**config.mk**
```make
export PLATFORM = asap7
export DESIGN_NAME = chip8_vga_scanout
export DESIGN_NICKNAME = d
export VERILOG_FILES = /design/src/rtl/chip8_vga_scanout.sv
export SDC_FILE = /design/constraint.sdc
export NUM_CORES = 1
export LEC_CHECK = 0
export BUFFER_PORTS_ARGS = -buffer_cell BUFx2_ASAP7_75t_R
export CELL_PAD_IN_SITES_DETAIL_PLACEMENT = 0
export CELL_PAD_IN_SITES_GLOBAL_PLACEMENT = 1
export CORE_MARGIN = 1
export CORE_UTILIZATION = 40
export CORNER = BC
export CTS_CLUSTER_DIAMETER = 15
export DETAILED_ROUTE_END_ITERATION = 10
export PLACE_DENSITY_LB_ADDON = 0.1
export SLEW_MARGIN = 10
export SYNTH_ARGS = -nofsm -noshare
export SYNTH_HDL_FRONTEND = slang
export SYNTH_SLANG_ARGS = --single-unit
export TNS_END_PERCENT = 100
```
**constraint.sdc**
```tcl
# times in ps, capacitances in fF
create_clock -name clock -period 584 [get_ports clock]
set_input_delay 58.4 -clock clock [delete_from_list [all_inputs] [get_ports clock]]
set_output_delay 58.4 -clock clock [all_outputs]
set_load 2 [all_outputs]
```
**src/rtl/chip8_vga_scanout.sv**
```systemverilog
// CHIP-8 display scan-out: 640x480@60 VGA timing with the 64x32 monochrome
// frame buffer scaled SCALE x SCALE and placed at (H_OFFSET, V_OFFSET).
// One row word is fetched from vram during the horizontal blanking before
// each scan line and held in line_buf for the whole visible part of that line.
module chip8_vga_scanout #(
  parameter int unsigned CLK_DIV      = 2,
  parameter int unsigned H_VISIBLE    = 640,
  parameter int unsigned H_FRONT      = 16,
  parameter int unsigned H_SYNC       = 96,
  parameter int unsigned H_BACK       = 48,
  parameter int unsigned V_VISIBLE    = 480,
  parameter int unsigned V_FRONT      = 10,
  parameter int unsigned V_SYNC       = 2,
  parameter int unsigned V_BACK       = 33,
  parameter int unsigned SCALE        = 8,
  parameter int unsigned H_OFFSET     = 64,
  parameter int unsigned V_OFFSET     = 112,
  parameter int unsigned READ_LATENCY = 1,
  parameter logic [7:0]  FG_COLOR     = 8'hFF,
  parameter logic [7:0]  BG_COLOR     = 8'h00,
  parameter logic [7:0]  BORDER_COLOR = 8'h00
) (
  input  logic        clock,
  input  logic        reset,
  input  logic [63:0] vram_data_in,
  output logic [4:0]  vram_address_out,
  output logic        vga_hsync,
  output logic        vga_vsync,
  output logic [7:0]  vga_rgb,
  output logic        video_active,
  output logic        frame_start
);

  localparam int unsigned H_TOTAL = H_VISIBLE + H_FRONT + H_SYNC + H_BACK;
  localparam int unsigned V_TOTAL = V_VISIBLE + V_FRONT + V_SYNC + V_BACK;
  localparam int unsigned HW      = $clog2(H_TOTAL);
  localparam int unsigned VW      = $clog2(V_TOTAL);
  localparam int unsigned DW      = (CLK_DIV > 1) ? $clog2(CLK_DIV) : 1;
  // SCALE is a power of two, so pixel-to-cell mapping is a right shift
  localparam int unsigned SHIFT   = $clog2(SCALE);

  localparam logic [DW-1:0] DIV_LAST    = DW'(CLK_DIV - 1);
  localparam logic [HW-1:0] H_LAST      = HW'(H_TOTAL - 1);
  localparam logic [HW-1:0] H_VIS_END   = HW'(H_VISIBLE);
  localparam logic [HW-1:0] HS_START    = HW'(H_VISIBLE + H_FRONT);
  localparam logic [HW-1:0] HS_END      = HW'(H_VISIBLE + H_FRONT + H_SYNC);
  localparam logic [HW-1:0] H_IMG_START = HW'(H_OFFSET);
  localparam logic [HW-1:0] H_IMG_END   = HW'(H_OFFSET + 64 * SCALE);
  localparam logic [VW-1:0] V_LAST      = VW'(V_TOTAL - 1);
  localparam logic [VW-1:0] V_VIS_END   = VW'(V_VISIBLE);
  localparam logic [VW-1:0] VS_START    = VW'(V_VISIBLE + V_FRONT);
  localparam logic [VW-1:0] VS_END      = VW'(V_VISIBLE + V_FRONT + V_SYNC);
  localparam logic [VW-1:0] V_IMG_START = VW'(V_OFFSET);
  localparam logic [VW-1:0] V_IMG_END   = VW'(V_OFFSET + 32 * SCALE);
  localparam logic [1:0]    WAIT_LAST   = 2'(READ_LATENCY - 1);

  typedef enum logic [1:0] {
    ST_IDLE,
    ST_ADDR,
    ST_WAIT,
    ST_LATCH
  } fetch_state_t;

  fetch_state_t   state;
  logic [DW-1:0]  divider;
  logic [HW-1:0]  hcount;
  logic [VW-1:0]  vcount;
  logic [63:0]    line_buf;
  logic [1:0]     wait_cnt;

  logic           tick;
  logic           visible;
  logic           in_img;
  logic [HW-1:0]  h_rel;
  logic [5:0]     col;
  logic [VW-1:0]  v_next;
  logic [VW-1:0]  nv_rel;
  logic           nv_in_img;
  logic [4:0]     nv_row;

  // Pixel tick, region decode and next-line row selection
  always_comb begin
    tick      = (divider == DIV_LAST);
    visible   = (hcount < H_VIS_END) && (vcount < V_VIS_END);
    in_img    = (hcount >= H_IMG_START) && (hcount < H_IMG_END) &&
                (vcount >= V_IMG_START) && (vcount < V_IMG_END);
    h_rel     = hcount - H_IMG_START;
    col       = 6'(h_rel >> SHIFT);
    v_next    = (vcount == V_LAST) ? '0 : vcount + 1'b1;
    nv_in_img = (v_next >= V_IMG_START) && (v_next < V_IMG_END);
    nv_rel    = v_next - V_IMG_START;
    nv_row    = 5'(nv_rel >> SHIFT);
  end

  // Clock divider, raster counters and registered VGA outputs
  always_ff @(posedge clock or negedge reset) begin
    if (!reset) begin
      divider      <= '0;
      hcount       <= '0;
      vcount       <= '0;
      vga_hsync    <= 1'b1;
      vga_vsync    <= 1'b1;
      vga_rgb      <= '0;
      video_active <= 1'b0;
      frame_start  <= 1'b0;
    end else begin
      frame_start <= 1'b0;
      if (tick) begin
        divider <= '0;
        if (hcount == H_LAST) begin
          hcount <= '0;
          vcount <= (vcount == V_LAST) ? '0 : vcount + 1'b1;
        end else begin
          hcount <= hcount + 1'b1;
        end
        vga_hsync    <= !((hcount >= HS_START) && (hcount < HS_END));
        vga_vsync    <= !((vcount >= VS_START) && (vcount < VS_END));
        video_active <= visible;
        if (!visible)
          vga_rgb <= '0;
        else if (in_img)
          vga_rgb <= line_buf[col] ? FG_COLOR : BG_COLOR;
        else
          vga_rgb <= BORDER_COLOR;
        frame_start  <= (hcount == H_LAST) && (vcount == V_LAST);
      end else begin
        divider <= divider + 1'b1;
      end
    end
  end

  // Row fetch during horizontal blanking; the line number cannot change
  // before ST_ADDR, so the row is recomputed there rather than stored.
  always_ff @(posedge clock or negedge reset) begin
    if (!reset) begin
      state            <= ST_IDLE;
      line_buf         <= '0;
      vram_address_out <= '0;
      wait_cnt         <= '0;
    end else begin
      case (state)
        ST_IDLE: begin
          if (tick && (hcount == H_VIS_END) && nv_in_img)
            state <= ST_ADDR;
        end
        ST_ADDR: begin
          vram_address_out <= nv_row;
          wait_cnt         <= '0;
          state            <= ST_WAIT;
        end
        ST_WAIT: begin
          if (wait_cnt == WAIT_LAST)
            state <= ST_LATCH;
          else
            wait_cnt <= wait_cnt + 1'b1;
        end
        ST_LATCH: begin
          line_buf <= vram_data_in;
          state    <= ST_IDLE;
        end
        default: state <= ST_IDLE;
      endcase
    end
  end

endmodule

```
**asap7_excerpts/config.mk**
```make
# From asap7/config.mk (excerpt)
# The design's config.mk overrides what is set with ?=.
export DONT_USE_CELLS          = *x1p*_ASAP7* *xp*_ASAP7*
export DONT_USE_CELLS          += SDF* ICG*
export MIN_ROUTING_LAYER       ?= M2
export MIN_CLK_ROUTING_LAYER   ?= M4
export MAX_ROUTING_LAYER       ?= M7
```
**asap7_excerpts/tech.lef**
```lef
# From asap7/lef/asap7_tech_1x_201209.lef (excerpt)
LAYER M2
  TYPE ROUTING ;
  DIRECTION HORIZONTAL ;
  WIDTH 0.018 ;
  PITCH 0.045 0.036 ;
END M2
LAYER M3
  TYPE ROUTING ;
  DIRECTION VERTICAL ;
  PITCH 0.036 ;
  WIDTH 0.018 ;
END M3
LAYER M4
  TYPE ROUTING ;
  DIRECTION HORIZONTAL ;
  PITCH 0.048 ;
  WIDTH 0.024 ;
END M4
LAYER M5
  TYPE ROUTING ;
  DIRECTION VERTICAL ;
  PITCH 0.048 ;
  WIDTH 0.024 ;
END M5
LAYER M6
  TYPE ROUTING ;
  DIRECTION HORIZONTAL ;
  PITCH 0.064 ;
  WIDTH 0.032 ;
END M6
LAYER M7
  TYPE ROUTING ;
  DIRECTION VERTICAL ;
  PITCH 0.064 ;
  WIDTH 0.032 ;
  TYPE ROUTING ;
  DIRECTION VERTICAL ;
END M7
# From asap7/lef/asap7sc7p5t_28_R_1x_220121a.lef (excerpt)
SITE asap7sc7p5t
  CLASS CORE ;
  SIZE 0.054 BY 0.270 ;
END asap7sc7p5t
```
**asap7_excerpts/setRC.tcl**
```tcl
# From asap7/setRC.tcl (excerpt)
# kohm/um and fF/um, for estimates until the routed wires are extracted.
set_layer_rc -layer M2 -resistance 4.62311E-02 -capacitance 1.84542E-01
set_layer_rc -layer M3 -resistance 3.63251E-02 -capacitance 1.53955E-01
set_layer_rc -layer M4 -resistance 2.03083E-02 -capacitance 1.89434E-01
set_layer_rc -layer M5 -resistance 1.93005E-02 -capacitance 1.71593E-01
set_layer_rc -layer M6 -resistance 1.18619E-02 -capacitance 1.76146E-01
set_layer_rc -layer M7 -resistance 1.25311E-02 -capacitance 1.47030E-01
set_wire_rc -signal -resistance 3.23151E-02 -capacitance 1.73323E-01
set_wire_rc -clock -resistance 5.13971E-02 -capacitance 1.44549E-01
```
**asap7_excerpts/cells.lib**
```liberty
/* Parts of the Liberty data used for synthesis and timing (excerpt, values as in the source).
   Cells: for some kinds of gate, the type with the most total area after synthesis (run 1). It also
   covers part of the worst setup path after layout (run 1). Delay tables are given for some arcs of
   that path. Further tables are examples, with their first few index points only. All files have
   the units and conditions of the first. Other cells, attributes and tables are omitted. */
/* asap7/lib/NLDM/asap7sc7p5t_AO_RVT_FF_nldm_211120.lib.gz */
library (asap7sc7p5t_AO_RVT_FF_nldm_211120) {
  delay_model : table_lookup;
  capacitive_load_unit (1,ff);
  leakage_power_unit : "1pW";
  time_unit : "1ps";
  voltage_unit : "1V";
  nom_temperature : 0;
  nom_voltage : 0.77;
  operating_conditions (PVT_0P77V_0C) {
    process : 1;
    temperature : 0;
    voltage : 0.77;
  }
  cell (AO21x1_ASAP7_75t_R) {
    area : 0.08748;
    leakage_power () {
      value : 82.0151;
    }
    pin (Y) {
      direction : output;
      function : "(A1 * A2) + (B)";
    }
    pin (A1) {
      direction : input;
      capacitance : 0.620008;
    }
    pin (A2) {
      direction : input;
      capacitance : 0.634173;
    }
    pin (B) {
      direction : input;
      capacitance : 0.634463;
    }
  }
}
/* asap7/lib/NLDM/asap7sc7p5t_SIMPLE_RVT_FF_nldm_211120.lib.gz */
library (asap7sc7p5t_SIMPLE_RVT_FF_nldm_250407) {
  lu_table_template (delay_template_7x7) {
    variable_1 : input_net_transition;
    variable_2 : total_output_net_capacitance;
  }
  cell (AND2x2_ASAP7_75t_R) {
    area : 0.08748;
    cell_leakage_power : 91.3895;
    leakage_power () {
      value : 91.3895;
    }
    pin (Y) {
      direction : output;
      function : "(A * B)";
    }
    pin (A) {
      direction : input;
      capacitance : 0.565527;
    }
    pin (B) {
      direction : input;
      capacitance : 0.577011;
    }
  }
  cell (AND3x1_ASAP7_75t_R) {
    area : 0.08748;
    pin (Y) {
      direction : output;
      function : "(A * B * C)";
      timing () {
        related_pin : "C";
        timing_sense : positive_unate;
        timing_type : combinational;
        cell_fall (delay_template_7x7) {
          index_1 ("5, 10, 20, 40, 80, 160, 320");
          index_2 ("0.72, 1.44, 2.88, 5.76, 11.52, 23.04, 46.08");
          values ( \
            "11.4215, 13.3751, 16.9057, 23.6723, 37.0274, 63.6743, 116.904", \
            "13.1027, 15.0537, 18.5917, 25.3606, 38.7264, 65.3638, 118.613", \
            "15.9746, 17.9579, 21.5274, 28.2997, 41.6746, 68.3109, 121.508", \
            "20.0091, 22.0642, 25.6933, 32.5355, 45.9396, 72.5796, 125.792", \
            "25.5281, 27.711, 31.4229, 38.2771, 51.6962, 78.3985, 131.616", \
            "33.1798, 35.5966, 39.5165, 46.4319, 59.8208, 86.5019, 139.816", \
            "44.1841, 46.9954, 51.2825, 58.402, 71.8316, 98.5371, 151.861" \
          );
        }
      }
    }
    pin (A) {
      direction : input;
      capacitance : 0.653322;
    }
    pin (B) {
      direction : input;
      capacitance : 0.612447;
    }
    pin (C) {
      direction : input;
      capacitance : 0.645417;
    }
  }
  cell (NAND2x1_ASAP7_75t_R) {
    area : 0.08748;
    cell_leakage_power : 73.0228;
    leakage_power () {
      value : 73.0228;
    }
    pin (Y) {
      direction : output;
      function : "(!A) + (!B)";
    }
    pin (A) {
      direction : input;
      capacitance : 1.07898;
    }
    pin (B) {
      direction : input;
      capacitance : 1.08055;
    }
  }
  cell (NOR2x1_ASAP7_75t_R) {
    area : 0.08748;
    cell_leakage_power : 45.8729;
    leakage_power () {
      value : 45.8729;
    }
    pin (Y) {
      direction : output;
      function : "(!A * !B)";
    }
    pin (A) {
      direction : input;
      capacitance : 1.08944;
    }
    pin (B) {
      direction : input;
      capacitance : 1.10419;
    }
  }
  cell (OR5x1_ASAP7_75t_R) {
    area : 0.11664;
    pin (Y) {
      direction : output;
      function : "(A) + (B) + (C) + (D) + (E)";
      timing () {
        related_pin : "E";
        timing_sense : positive_unate;
        timing_type : combinational;
        cell_fall (delay_template_7x7) {
          index_1 ("5, 10, 20, 40, 80, 160, 320");
          index_2 ("0.72, 1.44, 2.88, 5.76, 11.52, 23.04, 46.08");
          values ( \
            "31.5083, 34.6834, 39.835, 48.3359, 63.0679, 90.3514, 143.77", \
            "32.3439, 35.5111, 40.6736, 49.1681, 63.9006, 91.1815, 144.6", \
            "33.7983, 36.968, 42.1233, 50.6051, 65.3382, 92.6386, 146.06", \
            "36.176, 39.3605, 44.5211, 53.0345, 67.7755, 95.0875, 148.482", \
            "39.1863, 42.4702, 47.7857, 56.4203, 71.3412, 98.781, 152.188", \
            "43.464, 46.8916, 52.3713, 61.2829, 76.4368, 104.05, 157.606", \
            "50.9656, 54.6716, 60.5459, 69.905, 85.5438, 113.487, 167.243" \
          );
        }
      }
    }
    pin (A) {
      direction : input;
      capacitance : 0.56734;
    }
    pin (B) {
      direction : input;
      capacitance : 0.522478;
    }
    pin (C) {
      direction : input;
      capacitance : 0.520474;
    }
    pin (D) {
      direction : input;
      capacitance : 0.52088;
    }
    pin (E) {
      direction : input;
      capacitance : 0.561649;
    }
  }
}
/* asap7/lib/NLDM/asap7sc7p5t_SEQ_RVT_FF_nldm_220123.lib */
library (asap7sc7p5t_SEQ_RVT_FF_nldm_220123) {
  lu_table_template (delay_template_7x7) {
    variable_1 : input_net_transition;
    variable_2 : total_output_net_capacitance;
  }
  power_lut_template (passive_power_template_7x1) {
    variable_1 : input_transition_time;
  }
  cell (DFFASRHQNx1_ASAP7_75t_R) {
    area : 0.37908;
    leakage_power () {
      value : 190.671;
    }
    pin (QN) {
      direction : output;
      function : "IQN";
      timing () {
        related_pin : "CLK";
        timing_sense : non_unate;
        timing_type : rising_edge;
        cell_rise (delay_template_7x7) {
          index_1 ("5, 10, 20, 40, 80, 160, 320");
          index_2 ("0.72, 1.44, 2.88, 5.76, 11.52, 23.04, 46.08");
          values ( \
            "36.9439, 40.4758, 46.3054, 55.9834, 72.4464, 103.23, 163.707", \
            "38.459, 42.001, 47.8334, 57.5094, 74.0094, 104.727, 165.441", \
            "41.1668, 44.7092, 50.5411, 60.2201, 76.7139, 107.432, 168.159", \
            "45.1073, 48.6359, 54.4694, 64.1477, 80.6348, 111.372, 172.001", \
            "50.24, 53.786, 59.6159, 69.2883, 85.7843, 116.456, 177.253", \
            "56.9003, 60.432, 66.263, 75.9417, 92.3965, 123.158, 183.723", \
            "64.9872, 68.507, 74.3301, 83.9773, 100.474, 131.281, 191.669" \
          );
        }
      }
    }
    pin (CLK) {
      direction : input;
      capacitance : 0.503152;
      internal_power () {
        when : "(!D * !RESETN * !SETN * !QN)";
        rise_power (passive_power_template_7x1) {
          index_1 ("5, 10, 20");
          values ( \
            "0.3345, 0.32966, 0.324972" \
          );
        }
      }
    }
    pin (D) {
      direction : input;
      capacitance : 0.623429;
    }
    pin (RESETN) {
      direction : input;
      capacitance : 0.802909;
    }
    pin (SETN) {
      direction : input;
      capacitance : 1.16446;
    }
    ff (IQN,IQNN) {
      clear : "!SETN";
      clocked_on : "CLK";
      next_state : "!D";
      preset : "!RESETN";
    }
  }
}
```
# The excerpt's cells in the synthesized netlist (run 1)
# synth_cell_usage
cell_type	n	area_um2
DFFASRHQNx1	99	37.529
AO21x1	86	7.523
NOR2x1	44	3.849
AND2x2	39	3.412
NAND2x1	36	3.149
AND3x1	6	0.525
OR5x1	2	0.233
other types (24)	223	20.164
total	535	76.385

# Cell delays on the worst setup path of the routed design (run 1)
# With extracted wires. A load is pins plus wire; the timer also models wire resistance, so a delay can differ from the table's value at that load.
# layout_path_start
path_type	reg-to-reg
launch_clock_arrival_ps	47.9
# layout_path_arcs
cell_type	pins	edges	wire_delay_in_ps	input_transition_ps	fanout	output_load_fF	cell_delay_ps	t_out_ps
DFFASRHQNx1	CLK->QN	rise->rise	0.0	20.2	39	36.00	137.7	185.6
INVx1	A->Y	rise->fall	3.2	233.4	5	4.11	41.6	230.5
AND2x2	A->Y	fall->fall	0.2	62.3	6	4.19	33.4	264.1
OA211x2	B->Y	fall->fall	0.4	15.8	1	0.63	27.3	291.8
OR5x1	E->Y	fall->fall	0.0	9.1	1	0.75	32.3	324.2
AO221x1	B1->Y	fall->fall	0.1	11.9	1	0.83	21.1	345.3
AND3x1	C->Y	fall->fall	0.1	9.2	1	0.67	12.7	358.1
# layout_capture
arrival_time_ps	358.2
required_time_ps	630.3
setup_slack_ps	272.1

==> summary.md, run 1 <==
| Metric | Value |
|---|---|
| Status | `completed` |
| Clock insertion delay at the later pin of the skew report | `50 ps` |
| Post-CTS Resized | `0` |
| Core Region | `186 um^2` |
| Worst Hold Launch | `vram_data_in[0]` |
| P_int | `228 uW` |
| CTS max path bufs | `2` |
| Final Skew | `3.46 ps` |
| Pwr Total | `328 uW` |
| Area delta synth->final | `16.1%` |
| Setup slack, reg-to-reg | `272 ps` |
| Peak supply drop | `1260 uV` |
| Gate Count Post-Synth | `535` |
| Antenna cell count | `0` |
| Sum Neg Setup Slack | `0 ps` |
| Worst-Margin Slew | `240 ps` |
| DIE AREA | `250 um^2` |
| DIE HEIGHT | `15.8 um` |
| CP Data Required Time | `630 ps` |
| Critical path type | `reg2reg` |
| Via count | `5111` |
| Slew headroom | `25.0%` |
| Mapped cell area | `76.4 um^2` |
| NetSw | `99.7 uW` |
| Num rows | `50` |
| Final period utilization | `53.4%` |
| Share of cells above drive strength 1 | `31.7%` |
| Worst R2R Path Depth | `6` |
| Unique masters post-synth | `31` |
| Max H-tree Level | `3` |
| Total of max-cap violations | `0` |
| Post-layout min period | `312 ps` |
| First-pass GRT wire length | `2380 um` |
| Setup violators final | `0` |
| RSZ-0062 raised after global routing | `no` |
| Count leader, synth | `DFFASRHQNx1` |
| HP Class | `in2reg` |
| Root buf cell | `BUFx4` |
| Via count of the first global-routing pass | `4829` |
| Synth Register Bits | `99` |
| Residual DRC count | `0` |
| LEAKAGE | `0.0473 uW` |
| Largest net degree at the start of global routing | `67` |
| Endpoint, Worst Hold | `line_buf[0]` |
| Synth cell count leaders | `99 x DFFASRHQNx1, 86 x AO21x1, 62 x INVx1` |
| Clock Pin Slew Worst Setup and Hold Paths | `23 ps` |
| Cell taking the most area after synthesis | `DFFASRHQNx1` |
| Number of port buffers | `82` |
| CTS tree | `built` |
| Drt total wl | `1490 um` |
| Placer congestion estimate | `0.551` |
| CP Data Arrival Time | `358 ps` |
| Synth Area per Inst | `0.143 um^2` |
| Fin. Hold Viols | `0` |
| Post-synth ARST share | `100%` |
| Largest cells by area after synthesis | `DFFASRHQNx1 49%, AO21x1 9.8%, NOR2x1 5.0%` |
| Hold depth | `2` |
| Die W | `15.8 um` |
| Starting Density | `41.1%` |
| Worst R2R End | `vga_rgb[6]` |
| Reg-to-Reg Start | `hcount[4]` |
| Startpoint Class | `register` |
| Final Non-Filler Cells | `794` |
| Total grt overflow | `0` |
| Max FO, Critical Path | `39` |
| Post-synth top area share | `49.1%` |
| Yosys warnings | `1` |
| Post-CTS Hold Fix Bufs | `0` |
| Fmax | `3210 MHz` |
| Cts bufs inserted | `9` |
| Clock power frac | `50.6%` |
| Final #Nets | `755` |
| Aggregate global-route resource usage | `7.46%` |
| TritonRoute pass-1 iters | `4` |
| Post-DRT Antenna Nets | `0` |
| DRT iter0 DRCs | `129` |
| Worst Setup End Kind | `register` |
| Sequential share of the synthesized area | `49.1%` |
| Sw Share | `30.4%` |
| Post-CTS setup buffer count | `0` |
| Mean routed wirelength per cell | `1.88 um` |
| Fin. max-slew vios | `0` |
| Seq pwr share | `43.0%` |
| CTS sink cnt | `99` |
| Dpl hpwl | `1090 um` |
| Num ports | `83` |
| Post-synth top flop | `DFFASRHQNx1` |
| Cell Pwr Density | `3700 nW/um^2` |
| Combinational share of power | `6.4%` |
| Placed insts | `778` |
| Via density per instance | `6.44` |
[critical path, stage by stage, from the launching register on]
cell and delay (ps):
DFFASRHQNx1 138, INVx1 42, AND2x2 33, OA211x2 27, OR5x1 32, AO221x1 21, AND3x1 13
[cell usage in the layout (no fill, tap or decap), types with 2 or more instances in the layout]
cell type,count
OR4x2,2
OR5x1,2
OAI21x1,6
OA211x2,26
NAND2x1,36
TIEHIx1,99
BUFx8,2
BUFx3,2
XNOR2x1,2
OR4x1,2
NOR2x1,43
XNOR2x2,10
OR3x1,10
AO32x1,8
AO221x1,2
OA21x2,17
AND3x1,6
OR2x2,7
AO21x1,86
AND4x1,8
BUFx12,2
BUFx4,9
BUFx2,83
INVx4,2
DFFASRHQNx1,99
AOI21x1,2
INVx1,62
AND2x2,39
OR3x2,6
XOR2x2,8
[metrics by stage]
stage	instance area [um^2]	utilization (%)	hold slack (ps)	setup WS, ps
3_5_place_dp	86.7	46.6	44.3	276
3_3_place_gp	86.7	46.6	43.0	279
2_1_floorplan	80.7	-	31.8	365
6_report	88.6	47.7	18.1	272
5_1_grt	88.6	47.7	13.8	259
4_1_cts	88.6	47.7	16.3	272
[layout make-up]
cell class	count	area [um^2]
Fill cell	1015	97.2
Sequential cell	99	37.5
Multi-Input combinational cell	333	32.9
Timing Repair Buffer	85	6.30
Tie cell	99	4.33
Tap cell	100	2.92
Inverter	62	2.71
Clock buffer	14	1.81
Clock inverter	2	0.175
[worst max-delay path by stage]
stage                     startpoint         end  slack [ps]
final                      hcount[4]  vga_rgb[6]         272
after detailed placement   hcount[4]  vga_rgb[6]         276
after global placement     hcount[4]  vga_rgb[6]         279
after CTS                  hcount[4]  vga_rgb[6]         272
after global routing       hcount[4]  vga_rgb[6]         259
after floorplan              divider   vcount[7]         365
[metal layers]
metal	vias to the layer above	GRT usage, %	routed length (um)
M1	1970	-	-
M2	2862	17.7	616
M3	224	14.0	695
M4	55	2.10	107
M5	0	2.96	70
M6	0	0	0
M7	-	0	0
[sequential cells by signal (all words and copies together), names as in the netlist]
name and cells:
divider 1, frame_start 1, hcount 10, line_buf 64
state 2, vcount 10, vga_hsync 1, vga_rgb 1
vga_vsync 1, video_active 1, vram_address_out 5, wait_cnt 2
[cell families (layout without fill, tap and decap cells)]
family / Yosys count / after routing / share of synthesized area, %
AOI/OAI and AO/OA: 149 / 149 / 19.4
xor gates and xnor gates: 20 / 20 / 4.24
buffers and inverters: 102 / 163 / 7.85
other: 1 / 99 / 0.0573
DFF: 99 / 99 / 49.1
and+or+nand+nor: 164 / 164 / 19.3
[power by group through the flow]
stage	logic [uW]	registers [uW]	clock network [uW]
floorplan	5.88	146	0
global placement	20.9	146	0
detailed placement	21.0	146	0
CTS	21.0	141	169
global route	22.6	141	176
finish	21.0	141	166
Power figures use the tool's default switching activity.
==> run 2, diff against run 1 <==
- ABC_AREA: not set -> 1
- clock period: 584 -> 265 ps (I/O delays scaled with it)
==> summary.md, run 2 <==
| Metric | Value |
|---|---|
| Post-CTS Hold Fix Bufs | `129` |
| Aggregate global-route resource usage | `8.10%` |
| First-pass GRT wire length | `2780 um` |
| Max reg flops | `64` |
| Cell taking the most area after synthesis | `DFFASRHQNx1` |
| Critical path type | `reg2reg` |
| Commonest non-fill, non-tap cell in the layout | `BUFx2` |
| Max H-tree Level | `3` |
| Share of cells above drive strength 1 | `34.1%` |
| Commonest cells after routing, fill and taps aside | `212 x BUFx2, 104 x NOR2x1, 99 x DFFASRHQNx1, 99 x TIEHIx1, 91 x AO21x1` |
| Via count of the first global-routing pass | `6027` |
| Register name with the most flops | `line_buf` |
| Dpl ws | `54.3 ps` |
| Final Skew | `6.53 ps` |
| Drt total wl | `1660 um` |
| Largest delay contributor family on the critical path | `buffers and inverters` |
| RSZ-0062 raised after global routing | `no` |
| Fin. Hold Viols | `0` |
| Post-CTS Resized | `0` |
| Post-layout min period | `220 ps` |
| Final period utilization | `83.1%` |
| Cts bufs inserted | `9` |
| Core Region | `199 um^2` |
| Post-synth top flop | `DFFASRHQNx1` |
| Synth cell count leaders | `105 x NOR2x1, 99 x DFFASRHQNx1, 91 x AO21x1` |
| Area delta synth->final | `28.8%` |
| Largest cells by area after synthesis | `DFFASRHQNx1 46%, NOR2x1 11%, AO21x1 9.8%` |
| Placer congestion estimate | `0.551` |
| Mean routed wirelength per cell | `1.70 um` |
| CTS max path bufs | `2` |
| CTS sink cnt | `99` |
| Post-CTS setup buffer count | `0` |
| Routed M2 length | `629 um` |
| Starting Density | `40.6%` |
| DIE AREA | `263 um^2` |
| Via density per instance | `5.88` |
| Worst R2R Path Depth | `7` |
| Clock Pin Slew Worst Setup and Hold Paths | `28 ps` |
| Largest regs | `line_buf x64, hcount x10, vcount x10` |
| DRT iter0 DRCs | `123` |
| Startpoint Class | `register` |
| Multi-input gate area | `37.9 um^2` |
| Sum Neg Setup Slack | `0 ps` |
| Dpl hpwl | `1230 um` |
| Fillers | `1113` |
| Slew headroom | `63.4%` |
| Cell Pwr Density | `7160 nW/um^2` |
| Antenna cell count | `0` |
| Total of max-cap violations | `0` |
| Reg area | `37.5 um^2` |
| Root buf cell | `BUFx4` |
| Critical path cell sequence | `INVx4, NAND2x2, INVx2, AND2x4, INVx2, OAI21x1, AOI21x1` |
| Final Non-Filler Cells | `975` |
| Residual DRC count | `0` |
| Hold depth | `4` |
| M3 routed wirelength | `885 um` |
| Fin. max-slew vios | `0` |
| Die W | `16.2 um` |
| TritonRoute pass-1 iters | `2` |
| Number of port buffers | `82` |
| CP Data Arrival Time | `257 ps` |
| Num rows | `52` |
| Post-synth ARST share | `100%` |
| Critical Path Stages | `7` |
| Worst-Margin Slew | `117 ps` |
| Pwr Total | `747 uW` |
| Worst setup slack after layout | `44.8 ps` |
| Count leader, synth | `NOR2x1` |
| M4 Wirelength | `88 um` |
| Sequential share of the synthesized area | `46.3%` |
| HP Class | `in2reg` |
| Setup violators final | `0` |
| Total grt overflow | `0` |
| Slowest stage delay, CP | `60 ps` |
| Post-DRT Antenna Nets | `0` |
| Buf+Inv Stages, Crit Path | `3` |
| Gate Count Post-Synth | `566` |
| Mapped cell area | `81.0 um^2` |
| LEAKAGE | `0.0543 uW` |
| Most frequent CP cell | `INVx2` |
| Unique masters post-synth | `34` |
| Placed insts | `829` |
| Post-synth top area share | `46.3%` |
| Synth Area per Inst | `0.143 um^2` |
| Fmax | `4540 MHz` |
| Synth Register Bits | `99` |
| Hold slack | `6.49 ps` |
| Final #Nets | `932` |
| Num ports | `83` |
| DIE HEIGHT | `16.2 um` |
| Status | `completed` |
| CP Data Required Time | `302 ps` |
| Max FO, Critical Path | `27` |
| Peak supply drop | `3840 uV` |
| Largest net degree at the start of global routing | `42` |
| Clock insertion delay at the later pin of the skew report | `53 ps` |
| Worst Setup End Kind | `register` |
| CTS tree | `built` |
| Critical-path top delay cell | `DFFASRHQNx1` |
| Yosys warnings | `1` |
| Via count | `5737` |
[run 2: final timing paths]
check	start	end	slack, ps
worst max-delay path	hcount[3]	hcount[9]	45
worst min-delay path	vram_data_in[30]	line_buf[30]	6
worst max register to register	hcount[3]	hcount[9]	45
worst min register to register	vram_address_out[2]	vram_address_out[2]	40
max in group asynchronous	reset	line_buf[27]	175
min in group asynchronous	reset	vcount[0]	10
[run 2: metrics by stage]
stage	utilization, %	cell area [um^2]
finish	52.3	104
global placement	46.6	92.8
global route	52.3	104
detailed placement	46.6	92.8
floorplan	-	85.3
CTS	52.3	104
[run 2: worst register-to-register path: stages (launching register included)]
cell and delay [ps]:
DFFASRHQNx1 60, INVx4 31, NAND2x2 31, INVx2 12, AND2x4 24, INVx2 26, OAI21x1 14, AOI21x1 10
[run 2: per-layer routing]
metal | vias up | GRT usage [%] | part of all wire (%)
M1 | 2325 | - | -
M2 | 3170 | 17.2 | 38
M3 | 186 | 17.8 | 53
M4 | 56 | 2.30 | 5.3
M5 | 0 | 1.95 | 3.3
M6 | 0 | 0 | 0
M7 | - | 0 | 0
[run 2: cell families (layout without fill, tap and decap cells)]
| group | Yosys count | count (layout) | share of synthesized area [%] |
|---|---|---|---|
| AND/OR/NAND/NOR | 197 | 197 | 23.4 |
| AO/OA/AOI/OAI | 173 | 173 | 21.8 |
| flip-flops | 99 | 99 | 46.3 |
| buffers and inverters | 88 | 295 | 6.84 |
| XOR/XNOR | 8 | 8 | 1.58 |
| other | 1 | 99 | 0.0540 |
[run 2: power by group]
group / internal, uW / switching [uW]
logic: 49.2 / 40.0
clock network: 139 / 208
registers: 311 / 0
[run 2: final cells by class]
| type | count | area share, % |
|---|---|---|
| Timing Repair Buffer | 227 | 16.3 |
| Inverter | 52 | 2.33 |
| Sequential cell | 99 | 36.0 |
| Multi-Input combinational cell | 378 | 36.3 |
| Tap cell | 104 | 2.91 |
| Tie cell | 99 | 4.15 |
| Clock inverter | 5 | 0.671 |
| Clock buffer | 11 | 1.27 |
